==> src/rtl/jtag_pkg.sv <==
// ---------------------------------------------------------------------------
// jtag_pkg
// Shared constants, instruction enum and opcode decode for the JTAG IR/DR
// stage. Imported by jtag_shift_reg and jtag_ir_dr_unit.
//   IR_WIDTH_DEF     : default instruction register length
//   OPC_*_DEF        : default opcodes (BYPASS is always all ones)
//   IR_CAPTURE_PAT   : fixed pattern loaded into the IR on Capture-IR
//   ins_e            : decoded instruction
//   decode_ins()     : opcode -> ins_e, unknown codes fall back to BYPASS
// ---------------------------------------------------------------------------
package jtag_pkg;

  localparam int         IR_WIDTH_DEF   = 4;
  localparam int         IR_MAX_W       = 32;
  localparam logic [3:0] OPC_EXTEST_DEF = 4'h0;
  localparam logic [3:0] OPC_IDCODE_DEF = 4'h1;
  localparam logic [3:0] OPC_SAMPLE_DEF = 4'h2;
  localparam logic [1:0] IR_CAPTURE_PAT = 2'b01;

  typedef enum logic [1:0] {
    INS_EXTEST,
    INS_SAMPLE,
    INS_IDCODE,
    INS_BYPASS
  } ins_e;

  // Opcodes are zero-extended to IR_MAX_W by the caller. IDCODE only
  // decodes when the IDCODE register is built in; otherwise it is BYPASS.
  function automatic ins_e decode_ins(
    input logic [IR_MAX_W-1:0] ir,
    input logic [IR_MAX_W-1:0] opc_extest,
    input logic [IR_MAX_W-1:0] opc_sample,
    input logic [IR_MAX_W-1:0] opc_idcode,
    input logic [IR_MAX_W-1:0] opc_bypass,
    input logic                idcode_en
  );
    ins_e ins;
    ins = INS_BYPASS;
    if (ir == opc_bypass)                  ins = INS_BYPASS;
    else if (ir == opc_extest)             ins = INS_EXTEST;
    else if (ir == opc_sample)             ins = INS_SAMPLE;
    else if (idcode_en && ir == opc_idcode) ins = INS_IDCODE;
    return ins;
  endfunction

endpackage

==> src/rtl/jtag_shift_reg.sv <==
// ---------------------------------------------------------------------------
// jtag_shift_reg
// Generic JTAG capture/shift register, shifting LSB out towards TDO.
//   i_clk      : TCK
//   i_rst_n    : asynchronous active-low reset (loads CAPTURE_VAL)
//   i_capture  : load CAPTURE_VAL
//   i_shift    : shift right, i_tdi enters at the MSB
//   i_update   : update strobe; while high the register holds (update wins
//                over capture/shift)
//   i_tdi      : serial in
//   o_q        : parallel view of the shift stage
// ---------------------------------------------------------------------------
module jtag_shift_reg
  import jtag_pkg::*;
#(
  parameter int               WIDTH       = 4,
  parameter logic [WIDTH-1:0] CAPTURE_VAL = '0
) (
  input  logic             i_clk,
  input  logic             i_rst_n,
  input  logic             i_capture,
  input  logic             i_shift,
  input  logic             i_update,
  input  logic             i_tdi,
  output logic [WIDTH-1:0] o_q
);

  logic [WIDTH-1:0] r_q;

  always_ff @(posedge i_clk or negedge i_rst_n) begin
    if (!i_rst_n) begin
      r_q <= CAPTURE_VAL;
    end else if (!i_update) begin
      if (i_capture) begin
        r_q <= CAPTURE_VAL;
      end else if (i_shift) begin
        r_q <= {i_tdi, r_q[WIDTH-1:1]};
      end
    end
  end

  assign o_q = r_q;

endmodule

==> src/rtl/jtag_ir_dr_unit.sv <==
// ---------------------------------------------------------------------------
// jtag_ir_dr_unit
// Serial-path stage behind the TAP controller: instruction register,
// bypass register, optional IDCODE register, instruction decode,
// boundary-scan control qualification and TDO multiplexing.
// Optional feature macro: JTAG_IDCODE_REG_EN
//   defined   : 32-bit IDCODE register, reset instruction IDCODE
//   undefined : no IDCODE register, IDCODE opcode acts as BYPASS,
//               reset instruction BYPASS
// Ports
//   TCK, TRST               : test clock, async active-low reset
//   TDI                     : serial data in
//   clockir/shiftir/updateir: IR strobes from the TAP
//   clockdr/shiftdr/updatedr: DR strobes from the TAP
//   select                  : 1 = IR path on TDO, 0 = DR path
//   bsr_so                  : boundary chain serial out
//   bsr_capture/shift/update: qualified boundary chain controls
//   bsr_mode                : 1 while EXTEST is the active instruction
//   TDO, tdo_oe             : serial out and its enable (negedge TCK)
// ---------------------------------------------------------------------------
module jtag_ir_dr_unit
  import jtag_pkg::*;
#(
  parameter int                  IR_WIDTH   = IR_WIDTH_DEF,
  parameter logic [31:0]         IDCODE_VAL = 32'h1000_563F,
  parameter logic [IR_WIDTH-1:0] OPC_EXTEST = IR_WIDTH'(OPC_EXTEST_DEF),
  parameter logic [IR_WIDTH-1:0] OPC_IDCODE = IR_WIDTH'(OPC_IDCODE_DEF),
  parameter logic [IR_WIDTH-1:0] OPC_SAMPLE = IR_WIDTH'(OPC_SAMPLE_DEF),
  parameter logic [IR_WIDTH-1:0] OPC_BYPASS = {IR_WIDTH{1'b1}}
) (
  input  logic TCK,
  input  logic TRST,
  input  logic TDI,
  input  logic clockir,
  input  logic shiftir,
  input  logic updateir,
  input  logic clockdr,
  input  logic shiftdr,
  input  logic updatedr,
  input  logic select,
  input  logic bsr_so,
  output logic bsr_capture,
  output logic bsr_shift,
  output logic bsr_update,
  output logic bsr_mode,
  output logic TDO,
  output logic tdo_oe
);

  localparam logic [IR_WIDTH-1:0] IR_CAP = IR_WIDTH'(IR_CAPTURE_PAT);

`ifdef JTAG_IDCODE_REG_EN
  localparam logic                IDCODE_EN = 1'b1;
  localparam logic [IR_WIDTH-1:0] IR_RST    = OPC_IDCODE;
`else
  localparam logic                IDCODE_EN = 1'b0;
  localparam logic [IR_WIDTH-1:0] IR_RST    = OPC_BYPASS;
`endif

  logic [IR_WIDTH-1:0] w_ir_shift;
  logic [IR_WIDTH-1:0] r_ir_reg;
  logic                r_bypass;
  logic                r_bsr_mode;
  logic                r_tdo;
  logic                r_tdo_oe;
  ins_e                w_ins;
  ins_e                w_ins_next;
  logic                w_ir_cap;
  logic                w_ir_sh;
  logic                w_dr_cap;
  logic                w_dr_sh;
  logic                w_bsr_sel;
  logic                w_id_so;
  logic                w_tdo_oe;
  logic                w_tdo_mux;

  assign w_ir_cap = clockir & ~shiftir;
  assign w_ir_sh  = clockir &  shiftir;
  assign w_dr_cap = clockdr & ~shiftdr;
  assign w_dr_sh  = clockdr &  shiftdr;

  // Instruction register: shift stage in the sub-module, update stage here
  jtag_shift_reg #(
    .WIDTH      (IR_WIDTH),
    .CAPTURE_VAL(IR_CAP)
  ) u_ir_shift (
    .i_clk    (TCK),
    .i_rst_n  (TRST),
    .i_capture(w_ir_cap),
    .i_shift  (w_ir_sh),
    .i_update (updateir),
    .i_tdi    (TDI),
    .o_q      (w_ir_shift)
  );

  assign w_ins = decode_ins(IR_MAX_W'(r_ir_reg), IR_MAX_W'(OPC_EXTEST),
                            IR_MAX_W'(OPC_SAMPLE), IR_MAX_W'(OPC_IDCODE),
                            IR_MAX_W'(OPC_BYPASS), IDCODE_EN);

  // Decode of the value about to be loaded, so bsr_mode lands on the same
  // edge as the instruction itself.
  assign w_ins_next = decode_ins(IR_MAX_W'(w_ir_shift), IR_MAX_W'(OPC_EXTEST),
                                 IR_MAX_W'(OPC_SAMPLE), IR_MAX_W'(OPC_IDCODE),
                                 IR_MAX_W'(OPC_BYPASS), IDCODE_EN);

  always_ff @(posedge TCK or negedge TRST) begin
    if (!TRST) begin
      r_ir_reg   <= IR_RST;
      r_bsr_mode <= 1'b0;
    end else if (updateir) begin
      r_ir_reg   <= w_ir_shift;
      r_bsr_mode <= (w_ins_next == INS_EXTEST);
    end
  end

  // Bypass register: captures 0, shifts TDI
  always_ff @(posedge TCK or negedge TRST) begin
    if (!TRST) begin
      r_bypass <= 1'b0;
    end else if (clockdr && w_ins == INS_BYPASS) begin
      r_bypass <= shiftdr & TDI;
    end
  end

`ifdef JTAG_IDCODE_REG_EN
  logic [31:0] w_id_q;
  logic [30:0] w_unused_id_hi;

  jtag_shift_reg #(
    .WIDTH      (32),
    .CAPTURE_VAL(IDCODE_VAL)
  ) u_id_shift (
    .i_clk    (TCK),
    .i_rst_n  (TRST),
    .i_capture(w_dr_cap & (w_ins == INS_IDCODE)),
    .i_shift  (w_dr_sh  & (w_ins == INS_IDCODE)),
    .i_update (1'b0),
    .i_tdi    (TDI),
    .o_q      (w_id_q)
  );

  assign w_id_so        = w_id_q[0];
  assign w_unused_id_hi = w_id_q[31:1];
`else
  logic [31:0] w_unused_idcode;

  assign w_id_so         = 1'b0;
  assign w_unused_idcode = IDCODE_VAL;
`endif

  // Boundary chain controls are combinational and gated by the decode
  assign w_bsr_sel   = (w_ins == INS_EXTEST) || (w_ins == INS_SAMPLE);
  assign bsr_capture = w_bsr_sel & w_dr_cap;
  assign bsr_shift   = w_bsr_sel & w_dr_sh;
  assign bsr_update  = w_bsr_sel & updatedr;
  assign bsr_mode    = r_bsr_mode;

  always_comb begin
    w_tdo_mux = r_bypass;
    if (select) begin
      w_tdo_mux = w_ir_shift[0];
    end else begin
      case (w_ins)
        INS_EXTEST, INS_SAMPLE: w_tdo_mux = bsr_so;
        INS_IDCODE:             w_tdo_mux = w_id_so;
        default:                w_tdo_mux = r_bypass;
      endcase
    end
  end

  assign w_tdo_oe = w_ir_sh | w_dr_sh;

  // TDO launches on the falling edge; it holds while not shifting
  always_ff @(negedge TCK or negedge TRST) begin
    if (!TRST) begin
      r_tdo    <= 1'b0;
      r_tdo_oe <= 1'b0;
    end else begin
      r_tdo_oe <= w_tdo_oe;
      if (w_tdo_oe) begin
        r_tdo <= w_tdo_mux;
      end
    end
  end

  assign TDO    = r_tdo;
  assign tdo_oe = r_tdo_oe;

endmodule

==> config.mk <==
export PLATFORM = asap7
export DESIGN_NAME = jtag_ir_dr_unit
export DESIGN_NICKNAME = d
export VERILOG_FILES = /design/src/rtl/jtag_pkg.sv /design/src/rtl/jtag_shift_reg.sv /design/src/rtl/jtag_ir_dr_unit.sv
export SDC_FILE = /design/constraint.sdc
export NUM_CORES = 1
export LEC_CHECK = 0
export BUFFER_PORTS_ARGS = -buffer_cell BUFx2_ASAP7_75t_R
export CAP_MARGIN = 20
export CORE_AREA = 1.2 1.2 5.3 5.5
export CORNER = TC
export CTS_CLUSTER_DIAMETER = 8
export CTS_CLUSTER_SIZE = 40
export DETAILED_ROUTE_END_ITERATION = 16
export DIE_AREA = 0 0 6.5 6.7
export GPL_TIMING_DRIVEN = 0
export PLACE_DENSITY_LB_ADDON = 0.08
export SYNTH_ARGS = -nofsm -noshare
export SYNTH_HDL_FRONTEND = slang
export SYNTH_SLANG_ARGS = --single-unit
==> constraint.sdc <==
# times in ps, capacitances in fF
create_clock -name TCK -period 430 [get_ports TCK]
set_input_delay 21.5 -clock TCK [delete_from_list [all_inputs] [get_ports TCK]]
set_output_delay 21.5 -clock TCK [all_outputs]
set_load 5 [all_outputs]
==> After elaboration in Yosys (flattened, before gate mapping) <==
Cells that the tools add are included.
{ "classes": {"bitwise_logic": 12, "reduce_logical": 9, "n_mux": 10, "eq_ne": 7} }
{ "ops": {"columns": ["cell", "count"], "rows": [
  ["$mux W2", 6],
  ["$and A1 B1 Y1", 8],
  ["$eq A4 B2 Y1 const B", 2],
  ["$eq A4 B4 Y1 const B", 2],
  ["$logic_not A4 Y1", 2],
  ["$mux W4", 2],
  ["$eq A2 B2 Y1 const B", 2],
  ["$logic_not A2 Y1", 2],
  ["$not A1 Y1", 3],
  ["$eq A2 B1 Y1 const B", 1],
  ["$pmux W1 S2", 1],
  ["$reduce_and A2 Y1", 1],
  ["$reduce_bool A2 Y1", 1],
  ["$reduce_or A2 Y1", 1],
  ["$logic_and A1 B1 Y1", 1],
  ["$logic_or A1 B1 Y1", 1],
  ["$mux W1", 1],
  ["$or A1 B1 Y1", 1]
]} }
{ "word_totals": {"register_bits": 12, "wordCells": 44, "in_bits": 11} }

==> Logic depth before layout (Yosys ltp) <==
Gate-level depths: netlist (run 1).
{ "depth": {"ltp_word": 8, "ltp_mapped": 4, "depth_no_buf": 3} }

==> By module <==
A second synthesis (run 1) with hierarchy kept.
{ "hier_totals": {"cells_unflattened": 60, "hier_area_um2": 8.558} }
{ "by_module_without_submodules": {"columns": ["mod", "instances", "area_per_inst_um2", "cells_each"], "rows": [
  ["jtag_ir_dr_unit", 1, 5.803, 41],
  ["jtag_shift_reg", 1, 2.756, 19]
]} }

==> results of run 1 <==
layout by cell type (no fill, tap or decap):
master / count
AO21x1: 1
AO22x2: 1
OA21x2: 1
OAI21x1: 2
BUFx8: 1
TIEHIx1: 11
AND2x2: 3
NAND2x2: 1
NAND3x2: 1
NAND2x1: 4
BUFx2: 22
AND4x2: 2
AOI21x1: 3
BUFx6f: 1
OAI22x1: 1
OR4x1: 2
INVx1: 10
AO21x2: 2
AND4x1: 3
DFFASRHQNx1: 11
AND5x1: 3
AOI211x1: 1
INVx3: 1
metrics by stage:
step             util  setup WS, ps  hold WS [ps]  cell area (um^2)  total power [mW]
2_1_floorplan       -         34.60        -5.168             8.850           0.04712
3_3_place_gp   0.6640         25.71         26.66             10.89           0.05293
3_5_place_dp   0.6640         24.34         27.02             10.89           0.05334
4_1_cts        0.7040         34.62         8.863             11.55           0.07917
5_1_grt        0.7040         28.08         9.337             11.55           0.08200
6_report       0.7040         34.60         9.964             11.55           0.07883
area by class of cell:
cell class,count,share of cell area
Inverter,9,0.03662
Clock inverter,2,0.007576
Timing Repair Buffer,19,0.1199
Tap cell,30,0.07576
Clock buffer,4,0.03409
Multi-Input combinational cell,31,0.3106
Sequential cell,11,0.3611
Buffer,1,0.01263
Tie cell,11,0.04167
worst min-delay path by stage:
stage               from           endpoint  cells after the start
finish              TRST        r_ir_reg[2]                      3
global route        TRST        r_ir_reg[2]                      3
CTS                 TRST        r_ir_reg[3]                      3
detailed placement  TRST  u_ir_shift.o_q[1]                      1
global placement    TRST           bsr_mode                      1
floorplan           TRST        r_ir_reg[0]                      0
Yosys cell counts:
library cell,instances
AO21x2,2
AOI21x1,3
OR4x1,2
AO22x2,1
AND4x1,3
NAND2x1,4
DFFASRHQNx1,11
NAND3x2,1
AO21x1,1
INVx3,1
OAI22x1,1
OAI21x1,2
AOI211x1,1
AND5x1,3
BUFx6f,1
TIEHIx1,1
AND4x2,2
AND2x2,3
NAND2x2,1
OA21x2,1
INVx1,9
per-layer routing:
layer | vias to the layer above | track usage
M7 | - | 0
M6 | 0 | 0
M5 | 0 | 0.03189
M4 | 14 | 0.02328
M3 | 40 | 0.1037
M2 | 333 | 0.08427
M1 | 244 | -
power breakdown:
group,switching [mW],internal [mW]
sequential,0.00486,0.0280
combinational,0.0104,0.00836
clock,0.0116,0.0156
timing repair:
action	in CTS	in global routing
hold endpoints to repair	9	0
setup buffers	0	0
hold buffers	3	0
worst max-delay path: stages (launching register included):
cell and delay, ps:
DFFASRHQNx1 87, NAND3x2 36, AOI211x1 27, OAI22x1 19
cell families after synthesis:
group                  share of synthesized area
AND/OR/NAND/NOR                           0.2548
AO/OA/AOI/OAI                             0.1716
flip-flops                                0.4957
buffers and inverters                    0.07279
other                                   0.005199
==> summary.md, run 1 <==
| Metric | Value |
|---|---|
| Top cell type's share of synthesized area | `0.4957` |
| Setup TNS | `0 ps` |
| Yosys warnings | `1` |
| Max Slew Vio Count | `0` |
| M3 routed WL | `roughly 80 um` |
| Worst slew pin tran | `74.53 ps` |
| Max FFs per register | `4` |
| Vias per cell | `between 5 and 6` |
| Slew HR | `0.7671` |
| Via count | `~630` |
| Core Region | `16.40 um^2` |
| Syn Std Cell Area | `8.413 um^2` |
| Kind of critical path | `reg2reg` |
| Synth top area cells | `DFFASRHQNx1 (50%), INVx1 (4.7%), AND5x1 (4.2%)` |
| Final wirelength | `approximately 160 um` |
| Post-detail-place hpwl | `between 100 and 150 um` |
| Cell taking the most area after synthesis | `DFFASRHQNx1` |
| Routed Antenna Nets | `0` |
| First-pass GRT wire length | `between 200 and 300 um` |
| Final non-filler cell total | `118` |
| M2 Wirelength | `about 50 um` |
| RePlAce Congestion | `0.4800` |
| Height of the chip | `roughly 6.7 um` |
| NumNets Final | `100` |
| M4 Wirelength | `13 um` |
| Area Overhead vs Synth | `37.26%` |
| Critical Path Source | `r_ir_reg[0]` |
| FF+latch count, synth | `11` |
| CTS clock-pin slew for the worst setup and hold paths | `22 ps` |
| FF-to-FF Start | `r_ir_reg[0]` |
| Diodes inserted | `0` |
| Port bufs | `16` |
| RSZ-0062 raised after global routing | `false` |
| DRC | `0` |
| Die W | `approximately 6.5 um` |
| Cells after Synth | `54` |
| CTS root buffer | `BUFx2` |
| DR pass1 iterations | `2` |
| Starting DRT DRC Count | `14` |
| Critical path launch point type | `flip-flop` |
| CP Data Required Time | `~240 ps` |
| Gr usage total | `0.04937` |
| Synth cell types | `21` |
| CTS resizes | `0` |
| P_leak | `around 7 nW` |
| Worst Setup End Kind | `flip-flop` |
| Mean Syn Cell Area | `between 0.15 and 0.2 um^2` |
| Share of layout cells above drive strength 1 | `0.4091` |
| Initial core utilization | `0.5129` |
| Die Area | `about 44 um^2` |
| Final setup skew | `roughly 10 ps` |
| Fill cells | `roughly 90` |
| Top Layer Used | `M5` |
| Sink Count | `11` |
| Hold Crit Class | `in2async` |
| Power per cell area | `just under 7000 mW/mm^2` |
| Level count of the clock H-tree | `1` |
| Setup Viol. Count Final | `0` |
| I/O pins | `17` |
| Max Buffers Root-to-Sink | `2` |
| Outcome | `finished clean` |
| Worst r2r dst | `TDO` |
| Congestion Overflow GR | `0` |
| Wirelength per Cell | `1.331 um` |
| Max cap viols | `0` |
| Num rows | `15` |
| Max VDD drop | `roughly 1.9 mV` |
| Worst-Skew Late Latency | `~48 ps` |
| CTS tree | `built` |
| Reg2Reg Setup Slack | `35 ps` |
| Endpoints failing hold | `0` |
| Vias in the first global route | `~630` |
| Total CTS buffers | `3` |
| Multi-input gate area | `roughly 3.6 um^2` |
| Pin count of the biggest net entering global routing | `10` |
| Crit-path max FO | `6` |
| Critical path arrival | `roughly 210 ps` |
| R2R cell count | `3` |
| CP endpoint | `TDO` |
| FF+latch area | `around 4.2 um^2` |
| Sequential cell area fraction in the yosys report | `0.4957` |
| DP Cell Count | `110` |
Power figures use the tool's default switching activity.
==> run 2: changes to the inputs <==
- ABC_AREA: unset -> 1
==> run 2 against run 1 <==
Effect of this change:
- wire length is 3.2% lower
- area after synthesis is 1.6% higher
- combinational power is 16% higher
- sequential share of layout area is 0.32 points lower
- first-iteration DRC count is 36% lower
- non-clock buffer count stayed put
- critical endpoint is now TDO
- die area stayed put
- highest routed layer unchanged
==> summary.md, run 2 <==
| Metric | Value |
|---|---|
| Outcome | `finished clean` |
| Level count of the clock H-tree | `1 (unchanged)` |
| Hold Crit Class | `in2async` |
| Final wirelength | `152 um (-3.2%)` |
| Worst slew pin tran | `53.66 ps (-20.87 ps)` |
| Die W | `6.500 um (unchanged)` |
| RePlAce Congestion | `0.4988 (+3.9%)` |
| CP Cell Sequence | `INVx1 > BUFx2` |
| Sw power | `27.22 uW (+1.4%)` |
| Starting DRT DRC Count | `9 (-5)` |
| Routed Antenna Nets | `0 (unchanged)` |
| Adder-cell share of the synthesized area | `0 (unchanged)` |
| P_leak | `7.158 nW (-0.61%)` |
| Switching part of the total | `0.3671 (+0.02637)` |
| Slew HR | `0.8323 (+0.06522)` |
| First-pass GRT wire length | `255 um (-3.0%)` |
| Clock power frac | `0.297 (-0.048)` |
| Synth top area cells | `DFFASRHQNx1 (49%), AO22x2 (6.8%), NAND2x2 (6.8%)` |
| CTS tree | `built` |
| DRC | `0 (unchanged)` |
| Mean Syn Cell Area | `0.1526 um^2 (-2.1%)` |
| Sink Count | `11 (unchanged)` |
| Wirelength per Cell | `1.256 um (-5.6%)` |
| Flop pwr share | `0.409 (-0.007)` |
| Max Slew Vio Count | `0 (unchanged)` |
| Height of the chip | `6.700 um (unchanged)` |
| Compound-gate portion of the synthesized area | `0.1809 (+0.009310)` |
| Tot Pwr | `74.16 uW (-5.9%)` |
| Endpoints failing hold | `0 (unchanged)` |
| Max Buffers Root-to-Sink | `2 (unchanged)` |
| Via count | `625 (-0.95%)` |
| Cells after Synth | `56 (+3.7%)` |
| Top cell type's share of synthesized area | `0.4881 (-0.007613)` |
| Max VDD drop | `1.561 mV (-19%)` |
| Kind of critical path | `reg2out` |
| Yosys warnings | `1 (unchanged)` |
| Number of setup buffers added after CTS | `0 (unchanged)` |
| Gr usage total | `0.04783 (-0.001534)` |
| Area Overhead vs Synth | `36.35%` |
| Pin count of the biggest net entering global routing | `8 (-2)` |
| Synth cell types | `19 (-9.5%)` |
| Diodes inserted | `0 (unchanged)` |
| I/O pins | `17 (unchanged)` |
| Vias in the first global route | `618 (-1.3%)` |
| Cell taking the most area after synthesis | `DFFASRHQNx1` |
| R2R cell count | `4 (+1)` |
| DR pass1 iterations | `2 (unchanged)` |
| Max stage delay on crit path | `54 ps (-34 ps)` |
| Sequential cell area fraction in the yosys report | `0.4881 (-0.007613)` |
| Internal power | `46.93 uW (-9.7%)` |
| Worst-Skew Late Latency | `49 ps (about the same)` |
| Most frequent cells in the layout | `BUFx2 (24), INVx1 (13), DFFASRHQNx1 (11), TIEHIx1 (11)` |
| Largest family of logic cells by synthesized area | `simple AND/OR/NAND/NOR gates` |
| Crit path max-delay family | `flip-flops` |
| Reg2Reg Setup Slack | `52 ps (+17 ps)` |
| FF-to-FF Start | `r_ir_reg[3]` |
| Setup Viol. Count Final | `0 (unchanged)` |
| Die Area | `43.55 um^2 (unchanged)` |
| Post-synthesis xor/xnor area fraction | `0 (unchanged)` |
| CP Data Required Time | `409 ps (+164 ps)` |
| Async SR Flop Fraction | `1.000 (unchanged)` |
| Worst r2r dst | `TDO` |
| Slowest CP cell | `DFFASRHQNx1` |
| Comb pwr share | `0.294 (+0.056)` |
| Initial core utilization | `0.5209 (+0.007987)` |
| Port bufs | `16 (unchanged)` |
| CTS resizes | `0 (unchanged)` |
| Worst path buffer plus inverter count | `2 (+2)` |
| Critical path arrival | `375 ps (+165 ps)` |
| Total CTS buffers | `3 (unchanged)` |
| Worst Setup End Kind | `output pin` |
| Core Region | `16.40 um^2 (unchanged)` |
| Post-synthesis simple-gate area fraction | `0.2577 (+0.002913)` |
| Top cells by count, synth | `INVx1 (12), DFFASRHQNx1 (11), AND2x2 (4), AO22x2 (4), NAND2x2 (4)` |
| Share of layout cells above drive strength 1 | `0.4396 (+0.03047)` |
| Ys flop type | `DFFASRHQNx1` |
| Max cap viols | `0 (unchanged)` |
| RSZ-0062 raised after global routing | `false` |
| FF+latch count, synth | `11 (unchanged)` |
| Commonest non-fill, non-tap cell in the layout | `BUFx2` |
| Vias per cell | `5.165 (-3.4%)` |
| Post-detail-place hpwl | `120.8 um (-5.2%)` |
| Most common cell in the synthesized netlist | `INVx1` |
| Syn Std Cell Area | `8.544 um^2 (+1.6%)` |
| CTS root buffer | `BUFx2` |
| Crit-path max FO | `2 (-4)` |
| NumNets Final | `103 (+3.0%)` |
| Num rows | `15 (unchanged)` |
| Setup TNS | `0 ps (unchanged)` |
| Max FFs per register | `4 (unchanged)` |
| CTS clock-pin slew for the worst setup and hold paths | `23 ps (about the same)` |
| Congestion Overflow GR | `0 (unchanged)` |
| Final setup skew | `10.60 ps (+0.1962 ps)` |
| Critical path launch point type | `flip-flop` |
| Power per cell area | `6366 mW/mm^2 (-6.7%)` |
## run 2: changes by cell type in the layout (fill, tap and decap cells not counted), moves of 3 or more
cell / before / now
AND5x1: 3 / 0
AO22x2: 1 / 4
NAND2x2: 1 / 4
AND4x1: 3 / 0
NOR2x1: 0 / 3
INVx1: 10 / 13
## run 2: cell families after synthesis
logic type | count (synthesis)
buf+inv | 13
compound gates | 12
flops | 11
other cells | 1
simple gates | 19
## run 2: power by group through the flow
| stage | Sequential [mW] | Combinational (mW) | Clock, mW |
|---|---|---|---|
| finish | 0.0303 | 0.0218 | 0.0221 |
| global route | 0.0306 | 0.0230 | 0.0236 |
| CTS | 0.0304 | 0.0219 | 0.0220 |
| detailed placement | 0.0310 | 0.0213 | 0.00156 |
| global placement | 0.0309 | 0.0211 | 0.00156 |
| floorplan | 0.0306 | 0.0154 | 0.00156 |
## run 2: how the worst max path moves through the flow
stage | start | to | slack (ps) | cells after the start
4_1_cts | TDO | TDO | 32 | 2
3_3_place_gp | r_ir_reg[3] | TDO | 47 | 4
3_5_place_dp | r_ir_reg[3] | TDO | 46 | 4
2_1_floorplan | r_ir_reg[0] | TDO | 52 | 4
6_report | TDO | TDO | 34 | 2
5_1_grt | TDO | TDO | 26 | 2
## run 2: worst min-delay path: stages
cell	delay, ps
BUFx2	13
BUFx2	16
BUFx2	27
## run 2: per-layer routing
layer | global-route usage | wire, um | vias to the layer above
M1 | - | - | 236
M2 | 0.09304 | 54 | 338
M3 | 0.09070 | 71 | 40
M4 | 0.02425 | 15 | 11
M5 | 0.02881 | 10 | 0
M6 | 0 | 0 | 0
M7 | 0 | 0 | -
## run 2: area by class of cell
cell class                 instances  area, um^2
fill                             105       4.753
sequential                        11       4.170
multi-input combinational         31       3.747
timing repair buffer              20       1.458
tap                               30      0.8748
inverter                          12      0.5395
tie                               11      0.4811
clock buffer                       4      0.2916
clock inverter                     2     0.08748
## run 2: per-stage QoR
step / hold slack [ps] / utilization / std cells / setup slack [ps] / instance area [um^2]
finish: 8.288 / 0.7102 / 121 / 33.60 / 11.65
global route: 8.880 / 0.7102 / 121 / 25.80 / 11.65
CTS: 8.839 / 0.7102 / 121 / 32.46 / 11.65
detailed placement: 27.36 / 0.6720 / 112 / 46.13 / 11.02
global placement: 26.86 / 0.6720 / 112 / 46.96 / 11.02
floorplan: -5.168 / - / 66 / 51.87 / 8.981
## run 2: what timing repair did
action / 4_1_cts / 5_1_grt
hold buffers: 4 / 0
endpoints found under the setup margin: 0 / 0
hold endpoints to repair: 10 / 0
